==> config.mk <==
export PLATFORM = asap7
export DESIGN_NAME = seq_event_counter_flat
export DESIGN_NICKNAME = d
export VERILOG_FILES = /design/src/rtl/seq_event_counter_if.sv /design/src/rtl/seq_event_counter.sv /design/src/flat_wrapper.sv
export SDC_FILE = /design/constraint.sdc
export NUM_CORES = 1
export LEC_CHECK = 0
export ABC_AREA = 1
export BUFFER_PORTS_ARGS = -buffer_cell BUFx2_ASAP7_75t_R
export CELL_PAD_IN_SITES_DETAIL_PLACEMENT = 0
export CELL_PAD_IN_SITES_GLOBAL_PLACEMENT = 1
export CORE_UTILIZATION = 49
export CORNER = TC
export CTS_BUF_LIST = BUFx4_ASAP7_75t_R BUFx8_ASAP7_75t_R
export DETAILED_ROUTE_END_ITERATION = 16
export PLACE_DENSITY_LB_ADDON = 0.1
export SLEW_MARGIN = 30
export SYNTH_ARGS = -nofsm -noshare
export SYNTH_HDL_FRONTEND = slang
export SYNTH_SLANG_ARGS = --single-unit
==> constraint.sdc <==
# times in ps, capacitances in fF
create_clock -name clk -period 650 [get_ports clk]
set_input_delay 65 -clock clk [delete_from_list [all_inputs] [get_ports clk]]
set_output_delay 65 -clock clk [all_outputs]
set_load 2 [all_outputs]
==> src/rtl/seq_event_counter_if.sv <==
// Bus between the sequence detector and the event statistics counter.
// Optional ovf signal is present only when SEQ_CNT_OVF_EN is defined.
interface seq_event_counter_if #(
    parameter int unsigned CNT_W = 8
);
    logic             Z;
    logic             W_q;
    logic             clr;
    logic [CNT_W-1:0] ones_cnt;
    logic [CNT_W-1:0] zeros_cnt;
    logic [CNT_W-1:0] run_len;
    logic [CNT_W-1:0] max_run;
    logic             event_pulse;
    logic             busy;
`ifdef SEQ_CNT_OVF_EN
    logic             ovf;

    modport master (
        output Z, W_q, clr,
        input  ones_cnt, zeros_cnt, run_len, max_run, event_pulse, busy, ovf
    );

    modport slave (
        input  Z, W_q, clr,
        output ones_cnt, zeros_cnt, run_len, max_run, event_pulse, busy, ovf
    );
`else
    modport master (
        output Z, W_q, clr,
        input  ones_cnt, zeros_cnt, run_len, max_run, event_pulse, busy
    );

    modport slave (
        input  Z, W_q, clr,
        output ones_cnt, zeros_cnt, run_len, max_run, event_pulse, busy
    );
`endif
endinterface

==> src/rtl/seq_event_counter.sv <==
// Counts runs of ones/zeros flagged by a four-in-a-row detector, tracking run length and longest run.
// Define SEQ_CNT_OVF_EN to add the sticky saturation flag ovf.
module seq_event_counter #(
    parameter int unsigned CNT_W = 8
) (
    input  logic                clk,
    input  logic                reset,
    seq_event_counter_if.slave  bus
);

    localparam logic [CNT_W-1:0] CNT_MAX = {CNT_W{1'b1}};
    localparam logic [CNT_W-1:0] CNT_ONE = CNT_W'(1);

    typedef enum logic [1:0] {
        IDLE     = 2'd0,
        RUN_ONE  = 2'd1,
        RUN_ZERO = 2'd2
    } state_t;

    state_t           state;
    state_t           state_nxt;
    logic [CNT_W-1:0] ones_q;
    logic [CNT_W-1:0] ones_nxt;
    logic [CNT_W-1:0] zeros_q;
    logic [CNT_W-1:0] zeros_nxt;
    logic [CNT_W-1:0] len_q;
    logic [CNT_W-1:0] len_nxt;
    logic [CNT_W-1:0] max_q;
    logic [CNT_W-1:0] max_nxt;
    logic             evt_q;
    logic             evt_nxt;
    logic             busy_q;
    logic             busy_nxt;
    logic             new_det;
    logic             cont;

    // State register and registered outputs
    always_ff @(posedge clk) begin
        if (reset) begin
            state   <= IDLE;
            ones_q  <= '0;
            zeros_q <= '0;
            len_q   <= '0;
            max_q   <= '0;
            evt_q   <= 1'b0;
            busy_q  <= 1'b0;
        end else begin
            state   <= state_nxt;
            ones_q  <= ones_nxt;
            zeros_q <= zeros_nxt;
            len_q   <= len_nxt;
            max_q   <= max_nxt;
            evt_q   <= evt_nxt;
            busy_q  <= busy_nxt;
        end
    end

    // Next state and next register values
    always_comb begin
        state_nxt = state;
        new_det   = 1'b0;
        cont      = 1'b0;
        ones_nxt  = ones_q;
        zeros_nxt = zeros_q;
        len_nxt   = '0;
        max_nxt   = max_q;
        evt_nxt   = 1'b0;
        busy_nxt  = 1'b0;

        case (state)
            IDLE: begin
                if (bus.Z) begin
                    new_det   = 1'b1;
                    state_nxt = bus.W_q ? RUN_ONE : RUN_ZERO;
                end
            end
            RUN_ONE: begin
                if (!bus.Z) begin
                    state_nxt = IDLE;
                end else if (!bus.W_q) begin
                    new_det   = 1'b1;
                    state_nxt = RUN_ZERO;
                end else begin
                    cont = 1'b1;
                end
            end
            RUN_ZERO: begin
                if (!bus.Z) begin
                    state_nxt = IDLE;
                end else if (bus.W_q) begin
                    new_det   = 1'b1;
                    state_nxt = RUN_ONE;
                end else begin
                    cont = 1'b1;
                end
            end
            default: state_nxt = IDLE;
        endcase

        // A polarity switch counts as a fresh detection and restarts the run
        if (new_det) begin
            len_nxt = CNT_ONE;
            evt_nxt = 1'b1;
            if (bus.W_q) begin
                if (ones_q != CNT_MAX) ones_nxt = ones_q + CNT_ONE;
            end else begin
                if (zeros_q != CNT_MAX) zeros_nxt = zeros_q + CNT_ONE;
            end
        end else if (cont) begin
            len_nxt = (len_q != CNT_MAX) ? len_q + CNT_ONE : len_q;
        end

        if (len_nxt > max_q) max_nxt = len_nxt;

        // clr wins over same-cycle increments but leaves the run itself alone
        if (bus.clr) begin
            ones_nxt  = '0;
            zeros_nxt = '0;
            max_nxt   = '0;
        end

        busy_nxt = (state_nxt != IDLE);
    end

`ifdef SEQ_CNT_OVF_EN
    logic ovf_q;
    logic sat_hit;

    // Any increment attempted at full scale
    assign sat_hit = (new_det &&  bus.W_q && (ones_q  == CNT_MAX))
                  || (new_det && !bus.W_q && (zeros_q == CNT_MAX))
                  || (cont && (len_q == CNT_MAX));

    always_ff @(posedge clk) begin
        if (reset) begin
            ovf_q <= 1'b0;
        end else if (bus.clr) begin
            ovf_q <= 1'b0;
        end else if (sat_hit) begin
            ovf_q <= 1'b1;
        end
    end

    assign bus.ovf = ovf_q;
`endif

    assign bus.ones_cnt    = ones_q;
    assign bus.zeros_cnt   = zeros_q;
    assign bus.run_len     = len_q;
    assign bus.max_run     = max_q;
    assign bus.event_pulse = evt_q;
    assign bus.busy        = busy_q;

endmodule

==> src/flat_wrapper.sv <==
// flat-port wrapper written by rule: the top's interface ports become plain ports
module seq_event_counter_flat 
#(
    parameter int unsigned CNT_W = 8
)
  (clk, reset, bus_Z, bus_W_q, bus_clr, bus_ones_cnt, bus_zeros_cnt, bus_run_len, bus_max_run, bus_event_pulse, bus_busy);
  seq_event_counter_if #(.CNT_W(CNT_W)) bus_i ();
  input  logic clk;
  input  logic reset;
  input wire logic [$bits(bus_i.Z)-1:0] bus_Z;
  input wire logic [$bits(bus_i.W_q)-1:0] bus_W_q;
  input wire logic [$bits(bus_i.clr)-1:0] bus_clr;
  output wire logic [$bits(bus_i.ones_cnt)-1:0] bus_ones_cnt;
  output wire logic [$bits(bus_i.zeros_cnt)-1:0] bus_zeros_cnt;
  output wire logic [$bits(bus_i.run_len)-1:0] bus_run_len;
  output wire logic [$bits(bus_i.max_run)-1:0] bus_max_run;
  output wire logic [$bits(bus_i.event_pulse)-1:0] bus_event_pulse;
  output wire logic [$bits(bus_i.busy)-1:0] bus_busy;
  assign bus_i.Z = bus_Z;
  assign bus_i.W_q = bus_W_q;
  assign bus_i.clr = bus_clr;
  assign bus_ones_cnt = bus_i.ones_cnt;
  assign bus_zeros_cnt = bus_i.zeros_cnt;
  assign bus_run_len = bus_i.run_len;
  assign bus_max_run = bus_i.max_run;
  assign bus_event_pulse = bus_i.event_pulse;
  assign bus_busy = bus_i.busy;
  seq_event_counter #(.CNT_W(CNT_W)) u_core (.clk(clk), .reset(reset), .bus(bus_i));
endmodule
==> results of run 1 <==
cell families after synthesis:
kind of cell	after synthesis	synth area share, %
AO/OA/AOI/OAI	52	17.6
buffers and inverters	61	9.41
AND/OR/NAND/NOR	113	35.5
flip-flops	36	32.1
adder cells (fa/ha/maj)	1	0.446
XOR/XNOR	10	5.00
worst max-delay path: cells and delay by family (launching register included):
family	cells	cell delay, ps
AND/OR/NAND/NOR	6	116
AO/OA/AOI/OAI	3	164
flip-flops	1	66
XOR/XNOR	1	44
buffers and inverters	1	24
where the power goes:
group,switching (mW),internal [mW]
combinational,0.0407,0.0321
clock,0.0209,0.0170
sequential,0.00338,0.0709
total,0.0650,0.120
per-stage QoR:
step,std cells,setup WS [ps],util [%],instance area (sq um)
6_report,370,216,58.6,37.2
5_1_grt,370,200,58.6,37.2
4_1_cts,370,218,58.6,37.2
3_5_place_dp,363,198,57.5,36.5
3_3_place_gp,363,202,57.5,36.5
2_1_floorplan,273,284,-,32.7
state kept, by name, indices dropped and copies added (netlist names):
| name | cells |
|---|---|
| u_core.bus.zeros_cnt | 8 |
| u_core.bus.max_run | 8 |
| u_core.bus.event_pulse | 1 |
| u_core.state | 2 |
| u_core.bus.busy | 1 |
| u_core.bus.run_len | 8 |
| u_core.bus.ones_cnt | 8 |
worst paths after layout:
check                                end  slack (ps)  depth (start not counted)
hold / removal     u_core.bus.run_len[0]          36                          2
setup / recovery   u_core.bus.max_run[2]         216                         11
setup reg to reg   u_core.bus.max_run[2]         216                         11
hold reg to reg   u_core.bus.ones_cnt[6]          53                          1
routing by layer:
| metal | wire length [microns] | vias up |
|---|---|---|
| M1 | - | 914 |
| M2 | 206 | 1099 |
| M3 | 224 | 70 |
| M4 | 40 | 23 |
| M5 | 20 | 0 |
| M6 | 0 | 0 |
| M7 | 0 | - |
cell usage in the layout (no fill, tap or decap):
cell      synthesis  final
OA21x2            8      8
NOR2x1           35     35
AND2x4            3      3
INVx1            54     54
XOR2x1            2      2
AO21x1            7      7
NOR2x2           11     11
AND4x1            2      2
XOR2x2            7      7
DFFHQNx1         36     36
OR2x2             1      1
OR3x1             4      4
NAND2x1          23     23
XNOR2x2           1      1
AND2x2           12     12
NAND3x1           4      4
MAJx3             1      1
NAND2x2           1      1
OAI21x1          24     24
BUFx2             3     38
AND3x1           10     10
BUFx4             0      6
AOI21x1          13     13
INVx2             1      2
NOR3x1            7      7
area by class of cell:
class / instances / share of cell area [%]
multi-input combinational: 176 / 51.4
sequential: 36 / 28.2
timing repair buffer: 38 / 7.45
inverter: 55 / 6.51
tap: 58 / 4.55
clock buffer: 6 / 1.65
clock inverter: 1 / 0.157
==> flow_metrics.py, run 1 <==
metrics = {
    "timing": {
        "worstMarginPinSlew_ps": 195,
        "holdWs_ps": 36.4,
        "setup_viol": 0,
        "post-route-min-period_ps": 434,
        "drv_slew": 0,
        "hold_viol_final": 0,
        "fmax_mhz": 2310,
        "finalCritPeriodShare_pct": 66.7,
        "setup_tns_ps": 0,
        "final.setup_skew_ps": 2.67,
        "max_slew_margin_pct": 39.0,
        "rsz0062_at_grt": "no",
    },
    "logic_synthesis": {
        "synth_most_common_cell": "INVx1",
        "yosysTopAreaCell": "DFFHQNx1",
        "synth_fp_nets": 278,
        "async_reset_ff_share_pct": 0,
        "ys_ff_latch": 36,
        "synthesis.instances": 273,
        "yosysTopAreaCellShare_pct": 32.1,
        "synth_seq_area_share_pct": 32.1,
        "synth_ff_type": "DFFHQNx1",
        "syn_area_sq_um": 32.7,
        "yosysUniqueCellTypes": 25,
        "synth_area_per_cell_sq_um": 0.120,
        "synth_common_cells": "INVx1, DFFHQNx1, NOR2x1, OAI21x1, NAND2x1",
        "synth.top_cells.by_area": "DFFHQNx1, NOR2x1, OAI21x1",
        "yosys_warnings": 1,
    },
    "worst_setup_path": {
        "critical_path_class": "reg2reg",
        "cp_slowest_cell": "DFFHQNx1",
        "crit_chain": "INVx1 > NAND3x1 > AOI21x1 > OAI21x1 > XOR2x2 > NAND2x1 > NOR3x1 > NAND2x1 > OAI21x1 > AND2x2 > NOR2x2",
        "rr_startpoint": "u_core.state[0]",
        "crit_path_start": "u_core.state[0]",
        "critPathCaptureType": "flip-flop",
        "arrival_ps": 476,
        "crit_path_start_kind": "flip-flop",
        "crit_fanout": 14,
        "worst_path_largest_cell_delay_ps": 66,
        "cp.required_ps": 692,
    },
    "power": {
        "ir_worst_vdd_mv": 1.40,
        "power.density_mw_per_mm2": 4980,
        "fin_total_pwr_mw": 0.185,
        "p_leak_nw": 33.0,
    },
    "cells_and_area": {
        "area_growth_pct": 13.7,
        "multi_input_area_sq_um": 19.1,
        "insertedDiodeCount": 0,
        "n_fill_cell": 363,
        "nNetsFinal": 317,
        "regArea_sq_um": 10.5,
        "drive_above_1_share_pct": 29.2,
    },
    "global_route": {
        "grt_overflow": 0,
        "track_usage_pct": 6.37,
        "grt_max_degree": 21,
        "grt_pass1_wl_microns": 832,
        "top_usage_layer": "M2",
        "use_m2_pct": 13.7,
        "grt_use_m4_pct": 2.78,
        "grt_pass1_vias": 2022,
        "grt.m3_usage_pct": 12.1,
    },
    "placed_design": {
        "numPortBuffers": 38,
        "hpwlAfterDp_microns": 403,
        "gp_congestion": 0.552,
    },
    "die": {
        "die-area_sq_um": 103,
        "row_count": 29,
        "start_util_pct": 51.5,
        "fp.dieH_microns": 10.2,
        "boundaryPins": 39,
        "dieWidth_microns": 10.2,
        "core_sq_um": 63.4,
    },
    "detailed_routing": {
        "vias": 2106,
        "vias_per_cell": 5.69,
        "ant_nets": 0,
        "firstDrtPassIters": 2,
        "routed_wl_microns": 492,
        "route.detailed.drc": 0,
        "post_drt_wl_per_cell_microns": 1.33,
        "drt_iter0_markers": 19,
    },
    "clock_tree": {
        "post_cts_resize_count": 0,
        "cts_buffers": 5,
        "holdBufCountCts": 0,
        "clkSinkCount": 36,
        "htree_levels": 2,
        "clkTransAtPathRegs_ps": 21,
        "cts_tree": "done",
        "clockRootBuffer": "BUFx4",
        "cts_buffer_depth": 2,
        "post-cts-setup-buffers": 0,
        "clk_latency_ps": 54,
    },
    "worst_hold_path": {
        "hold_start": "reset",
        "hold_class": "in2reg",
    },
    "status": {
        "status": "completed",
    },
    "flow_run": {
        "max-cap-violations": 0,
    },
}
No activity file was read; power rests on OpenSTA's default activity.
==> inputs of run 2 (changes only) <==
Settings changed: CORE_UTILIZATION 49 to 41.
Clock period 650 ps to 360 ps, I/O delays scaled along.
==> run 2 against run 1 <==
Compared with the run above:
- critical endpoint is now u_core.bus.max_run[3]
- non-clock buffer count grew 33
- die area is 16% higher
- sequential power increased by 80%
==> flow_metrics.py, run 2 (synthesis results as in run 1) <==
metrics = {
    "status": {
        "status": "completed",
    },
    "detailed_routing": {
        "drt_iter0_markers": 22,
        "vias": 2206,
        "route.detailed.drc": 0,
        "ant_nets": 0,
        "vias_per_cell": 5.39,
        "routed_wl_microns": 549,
        "post_drt_wl_per_cell_microns": 1.34,
        "firstDrtPassIters": 2,
    },
    "worst_setup_path": {
        "rr_startpoint": "u_core.state[0]",
        "cp_num_cells": 13,
        "critPathTopFamily": "simple AND/OR/NAND/NOR gates",
        "cp.required_ps": 403,
        "crit_path_start": "u_core.state[0]",
        "critical_path_class": "reg2reg",
        "crit_chain": "INVx2 > NAND3x1 > AOI21x1 > NAND2x1 > NOR2x2 > XOR2x2 > NOR2x1 > NAND2x1 > NOR2x1 > OAI21x1 > BUFx6f > OAI21x1 > NOR2x2",
        "arrival_ps": 397,
        "crit_fanout": 7,
        "cp_slowest_cell": "DFFHQNx1",
        "rrSetupSlack_ps": 5,
        "r2r-end": "u_core.bus.max_run[3]",
        "worst_path_largest_cell_delay_ps": 66,
        "rr_worst_depth": 13,
        "critPathCaptureType": "flip-flop",
        "critPathCapture": "u_core.bus.max_run[3]",
        "crit_path_start_kind": "flip-flop",
        "critPathBufInv": 2,
    },
    "clock_tree": {
        "clk_latency_ps": 56,
        "cts_buffer_depth": 2,
        "cts_buffers": 5,
        "cts_tree": "done",
        "htree_levels": 2,
        "clockRootBuffer": "BUFx4",
        "clkTransAtPathRegs_ps": 23,
        "holdBufCountCts": 0,
        "clkSinkCount": 36,
    },
    "power": {
        "p_leak_nw": 39.7,
        "swShare_pct": 34.9,
        "internal_power_mw": 0.232,
        "p_comb_share_pct": 42.8,
        "ir_worst_vdd_mv": 2.45,
        "p_sw_mw": 0.124,
        "p_seq_share_pct": 37.6,
        "power.density_mw_per_mm2": 8770,
        "pwr-share-clk_pct": 19.6,
    },
    "timing": {
        "max_slew_margin_pct": 74.0,
        "setup_tns_ps": 0,
        "rsz0062_at_grt": "yes",
        "final.setup_skew_ps": 4.05,
        "worstMarginPinSlew_ps": 83.0,
        "setup_viol": 0,
        "finalCritPeriodShare_pct": 98.5,
        "drv_slew": 0,
        "fmax_mhz": 2820,
        "post-route-min-period_ps": 355,
        "hold_viol_final": 0,
    },
    "cells_and_area": {
        "fin_cells": 409,
        "layout_commonest_cell": "INVx1",
        "insertedDiodeCount": 0,
        "drive_above_1_share_pct": 37.1,
        "final_cell_mix": "INVx1, BUFx2, DFFHQNx1",
        "nNetsFinal": 350,
        "area_growth_pct": 24.2,
    },
    "placed_design": {
        "gp_congestion": 0.544,
        "numPortBuffers": 38,
        "placedCellCount": 396,
        "hpwlAfterDp_microns": 455,
    },
    "die": {
        "start_util_pct": 42.7,
        "row_count": 32,
        "core_sq_um": 76.5,
        "die-area_sq_um": 119,
        "fp.dieH_microns": 10.9,
        "boundaryPins": 39,
        "dieWidth_microns": 10.9,
    },
    "global_route": {
        "track_usage_pct": 5.98,
        "grt_pass1_vias": 2192,
        "grt_max_degree": 13,
        "grt_overflow": 0,
        "grt_pass1_wl_microns": 942,
    },
    "worst_hold_path": {
        "hold_class": "in2reg",
    },
    "flow_run": {
        "max-cap-violations": 0,
    },
}
-- run 2: worst min-delay path by stage --
stage	from	to	slack, ps	cells past startpoint
floorplan	bus_Z	u_core.bus.busy	42	1
CTS	reset	u_core.bus.run_len[7]	8	2
global placement	u_core.bus.ones_cnt[6]	u_core.bus.ones_cnt[6]	53	1
global route	reset	u_core.bus.run_len[0]	8	2
finish	bus_Z	u_core.bus.busy	8	2
detailed placement	u_core.bus.ones_cnt[6]	u_core.bus.ones_cnt[6]	53	1
-- run 2: what timing repair did --
action | CTS | global route
endpoints found under the setup margin | 3 | 7
pin swaps | 4 | 10
setup buffers | 3 | 2
cloned | 1 | 0
resized for setup | 5 | 2
endpoints found under the hold margin | 0 | 0
-- run 2: power by group through the flow --
stage	Sequential [mW]	Combinational [mW]	Clock [mW]
6_report	0.134	0.153	0.0697
5_1_grt	0.134	0.160	0.0741
4_1_cts	0.134	0.154	0.0710
3_5_place_dp	0.139	0.142	0
3_3_place_gp	0.139	0.142	0
2_1_floorplan	0.139	0.126	0
-- run 2: area by class of cell --
cell class,instances,area [sq um]
Timing Repair Buffer,71,5.83
Multi-Input combinational cell,176,19.3
Sequential cell,36,10.5
Inverter,55,2.45
Fill cell,473,35.9
Clock buffer,6,0.612
Clock inverter,1,0.0583
Tap cell,64,1.87
-- run 2: metal layers --
| layer | GRT usage [%] | vias to the layer above | wire length (microns) |
|---|---|---|---|
| M4 | 2.36 | 22 | 33 |
| M5 | 1.83 | 0 | 17 |
| M1 | - | 979 | - |
| M2 | 13.3 | 1137 | 238 |
| M6 | 0 | 0 | 0 |
| M3 | 11.6 | 68 | 260 |
| M7 | 0 | - | 0 |
-- run 2: metrics by stage --
step	power (mW)	setup WS, ps	area (sq um)	util, %	hold WS [ps]
detailed placement	0.282	-1.71	39.1	51.2	53.4
finish	0.356	5.42	40.6	53.1	8.06
floorplan	0.264	0.522	32.7	-	41.6
CTS	0.359	1.19	40.4	52.8	7.75
global placement	0.281	1.80	39.1	51.2	53.1
global route	0.369	-12.1	40.6	53.1	7.72
==> inputs of run 3 (changes only) <==
Settings changed: CORE_ASPECT_RATIO set to 0.6, HOLD_SLACK_MARGIN set to 12.0.
==> run 3 against run 2 <==
Compared with the run above:
- die area is 0.97% higher
- non-clock buffer count is 2 higher
- flip-flop and latch count stayed put
- critical endpoint is now u_core.bus.max_run[5]
==> flow_metrics.py, run 3 (synthesis results as in run 1) <==
metrics = {
    "timing": {
        "setup_viol": 0,
        "holdWs_ps": 19.6,
        "post-route-min-period_ps": 357,
        "fmax_mhz": 2800,
        "setup_tns_ps": 0,
        "worstMarginPinSlew_ps": 76.2,
        "rsz0062_at_grt": "yes",
        "finalCritPeriodShare_pct": 99.3,
        "final.setup_skew_ps": 3.73,
        "hold_viol_final": 0,
        "max_slew_margin_pct": 76.2,
        "drv_slew": 0,
    },
    "worst_setup_path": {
        "critical_path_class": "reg2reg",
        "crit_path_start_kind": "flip-flop",
        "crit_fanout": 8,
        "cp.required_ps": 405,
        "critPathCaptureType": "flip-flop",
        "arrival_ps": 403,
    },
    "cells_and_area": {
        "drive_above_1_share_pct": 37.4,
        "insertedDiodeCount": 0,
        "n_fill_cell": 475,
        "layout_commonest_cell": "INVx1",
        "regArea_sq_um": 10.5,
        "multi_input_area_sq_um": 19.5,
        "nNetsFinal": 352,
        "area_growth_pct": 24.3,
        "final_cell_mix": "INVx1, BUFx2, DFFHQNx1",
        "fin_util_pct": 52.6,
    },
    "clock_tree": {
        "clkTransAtPathRegs_ps": 25,
        "cts_buffers": 5,
        "clkSinkCount": 36,
        "htree_levels": 2,
        "cts_tree": "done",
        "cts_buffer_depth": 2,
        "clk_latency_ps": 58,
        "clockRootBuffer": "BUFx4",
    },
    "detailed_routing": {
        "ant_nets": 0,
        "vias": 2299,
        "post_drt_wl_per_cell_microns": 1.52,
        "drt_iter0_markers": 26,
        "firstDrtPassIters": 4,
        "vias_per_cell": 5.78,
        "routed_wl_microns": 603,
        "route.detailed.drc": 0,
    },
    "placed_design": {
        "gp_congestion": 0.539,
        "numPortBuffers": 38,
        "hpwlAfterDp_microns": 487,
    },
    "global_route": {
        "grt_overflow": 0,
        "grt_pass1_vias": 2200,
        "track_usage_pct": 6.68,
        "grt_max_degree": 21,
        "grt_pass1_wl_microns": 995,
    },
    "die": {
        "core_sq_um": 77.3,
        "fp.dieH_microns": 8.92,
        "boundaryPins": 39,
        "row_count": 25,
        "start_util_pct": 42.3,
        "dieWidth_microns": 13.5,
        "die-area_sq_um": 121,
    },
    "worst_hold_path": {
        "hold_class": "in2reg",
    },
    "power": {
        "p_leak_nw": 40.2,
        "power.density_mw_per_mm2": 9250,
        "ir_worst_vdd_mv": 3.10,
    },
    "status": {
        "status": "completed",
    },
    "flow_run": {
        "max-cap-violations": 0,
    },
}
## run 3: cell count changes in the layout (fill, tap and decap cells not counted), sizes merged
cell	before	now
BUF	77	78
INV	56	58
## run 3: path summary, 6_finish.rpt
check | from | to | slack (ps) | cells past startpoint
worst max-delay path | u_core.state[1] | u_core.bus.max_run[5] | 3 | 14
worst min-delay path | reset | u_core.bus.run_len[3] | 20 | 3
worst max register to register | u_core.state[1] | u_core.bus.max_run[5] | 3 | 14
worst min register to register | u_core.bus.ones_cnt[6] | u_core.bus.ones_cnt[6] | 52 | 1
## run 3: timing repair
item                                   CTS  global route
setup buffers                            6             1
endpoints found under the hold margin    7             0
setup endpoints to repair                5             7
hold buffers                             3             0
resized for setup                        7             2
pin swaps                                9             2
## run 3: area by class of cell
type	count	area share, %
inverters	55	6.03
clock buffers	5	1.26
flip-flops and latches	36	25.8
multi-input cells	176	47.9
repair buffers	73	14.7
well taps	50	3.59
clock inverters	3	0.682
## run 3: per-layer routing
layer / vias to the layer above / track usage [%] / part of all wire (%) / wire length (microns)
M2: 1202 / 17.1 / 50 / 299
M7: - / 0 / 0 / 0
M6: 0 / 0 / 0 / 0
M5: 0 / 2.50 / 3.8 / 23
M1: 985 / - / - / -
M4: 31 / 2.70 / 7.0 / 42
M3: 81 / 10.6 / 39 / 237
## run 3: power breakdown
part	switching, mW	internal, mW
registers	0.00656	0.128
clock network	0.0472	0.0297
logic	0.0821	0.0823
total	0.136	0.240
## run 3: stage by stage
step	power, mW	instances	worst slack (ps)	instance area (sq um)
floorplan	0.264	273	0.522	32.7
global placement	0.286	380	-7.31	38.6
detailed placement	0.287	380	-8.99	38.6
CTS	0.379	397	-2.70	40.5
global route	0.388	398	-12.0	40.6
finish	0.376	398	2.67	40.6
## run 3: critical path: stages, from the launching register on
cell	delay (ps)
DFFHQNx1	66
INVx2	16
NAND3x1	12
AOI21x1	39
BUFx3	38
OAI21x1	17
NOR2x1	18
NOR3x1	18
INVx1	14
NOR2x1	12
NAND2x1	14
OAI21x1	18
BUFx6f	26
AND2x4	22
NOR2x2	9
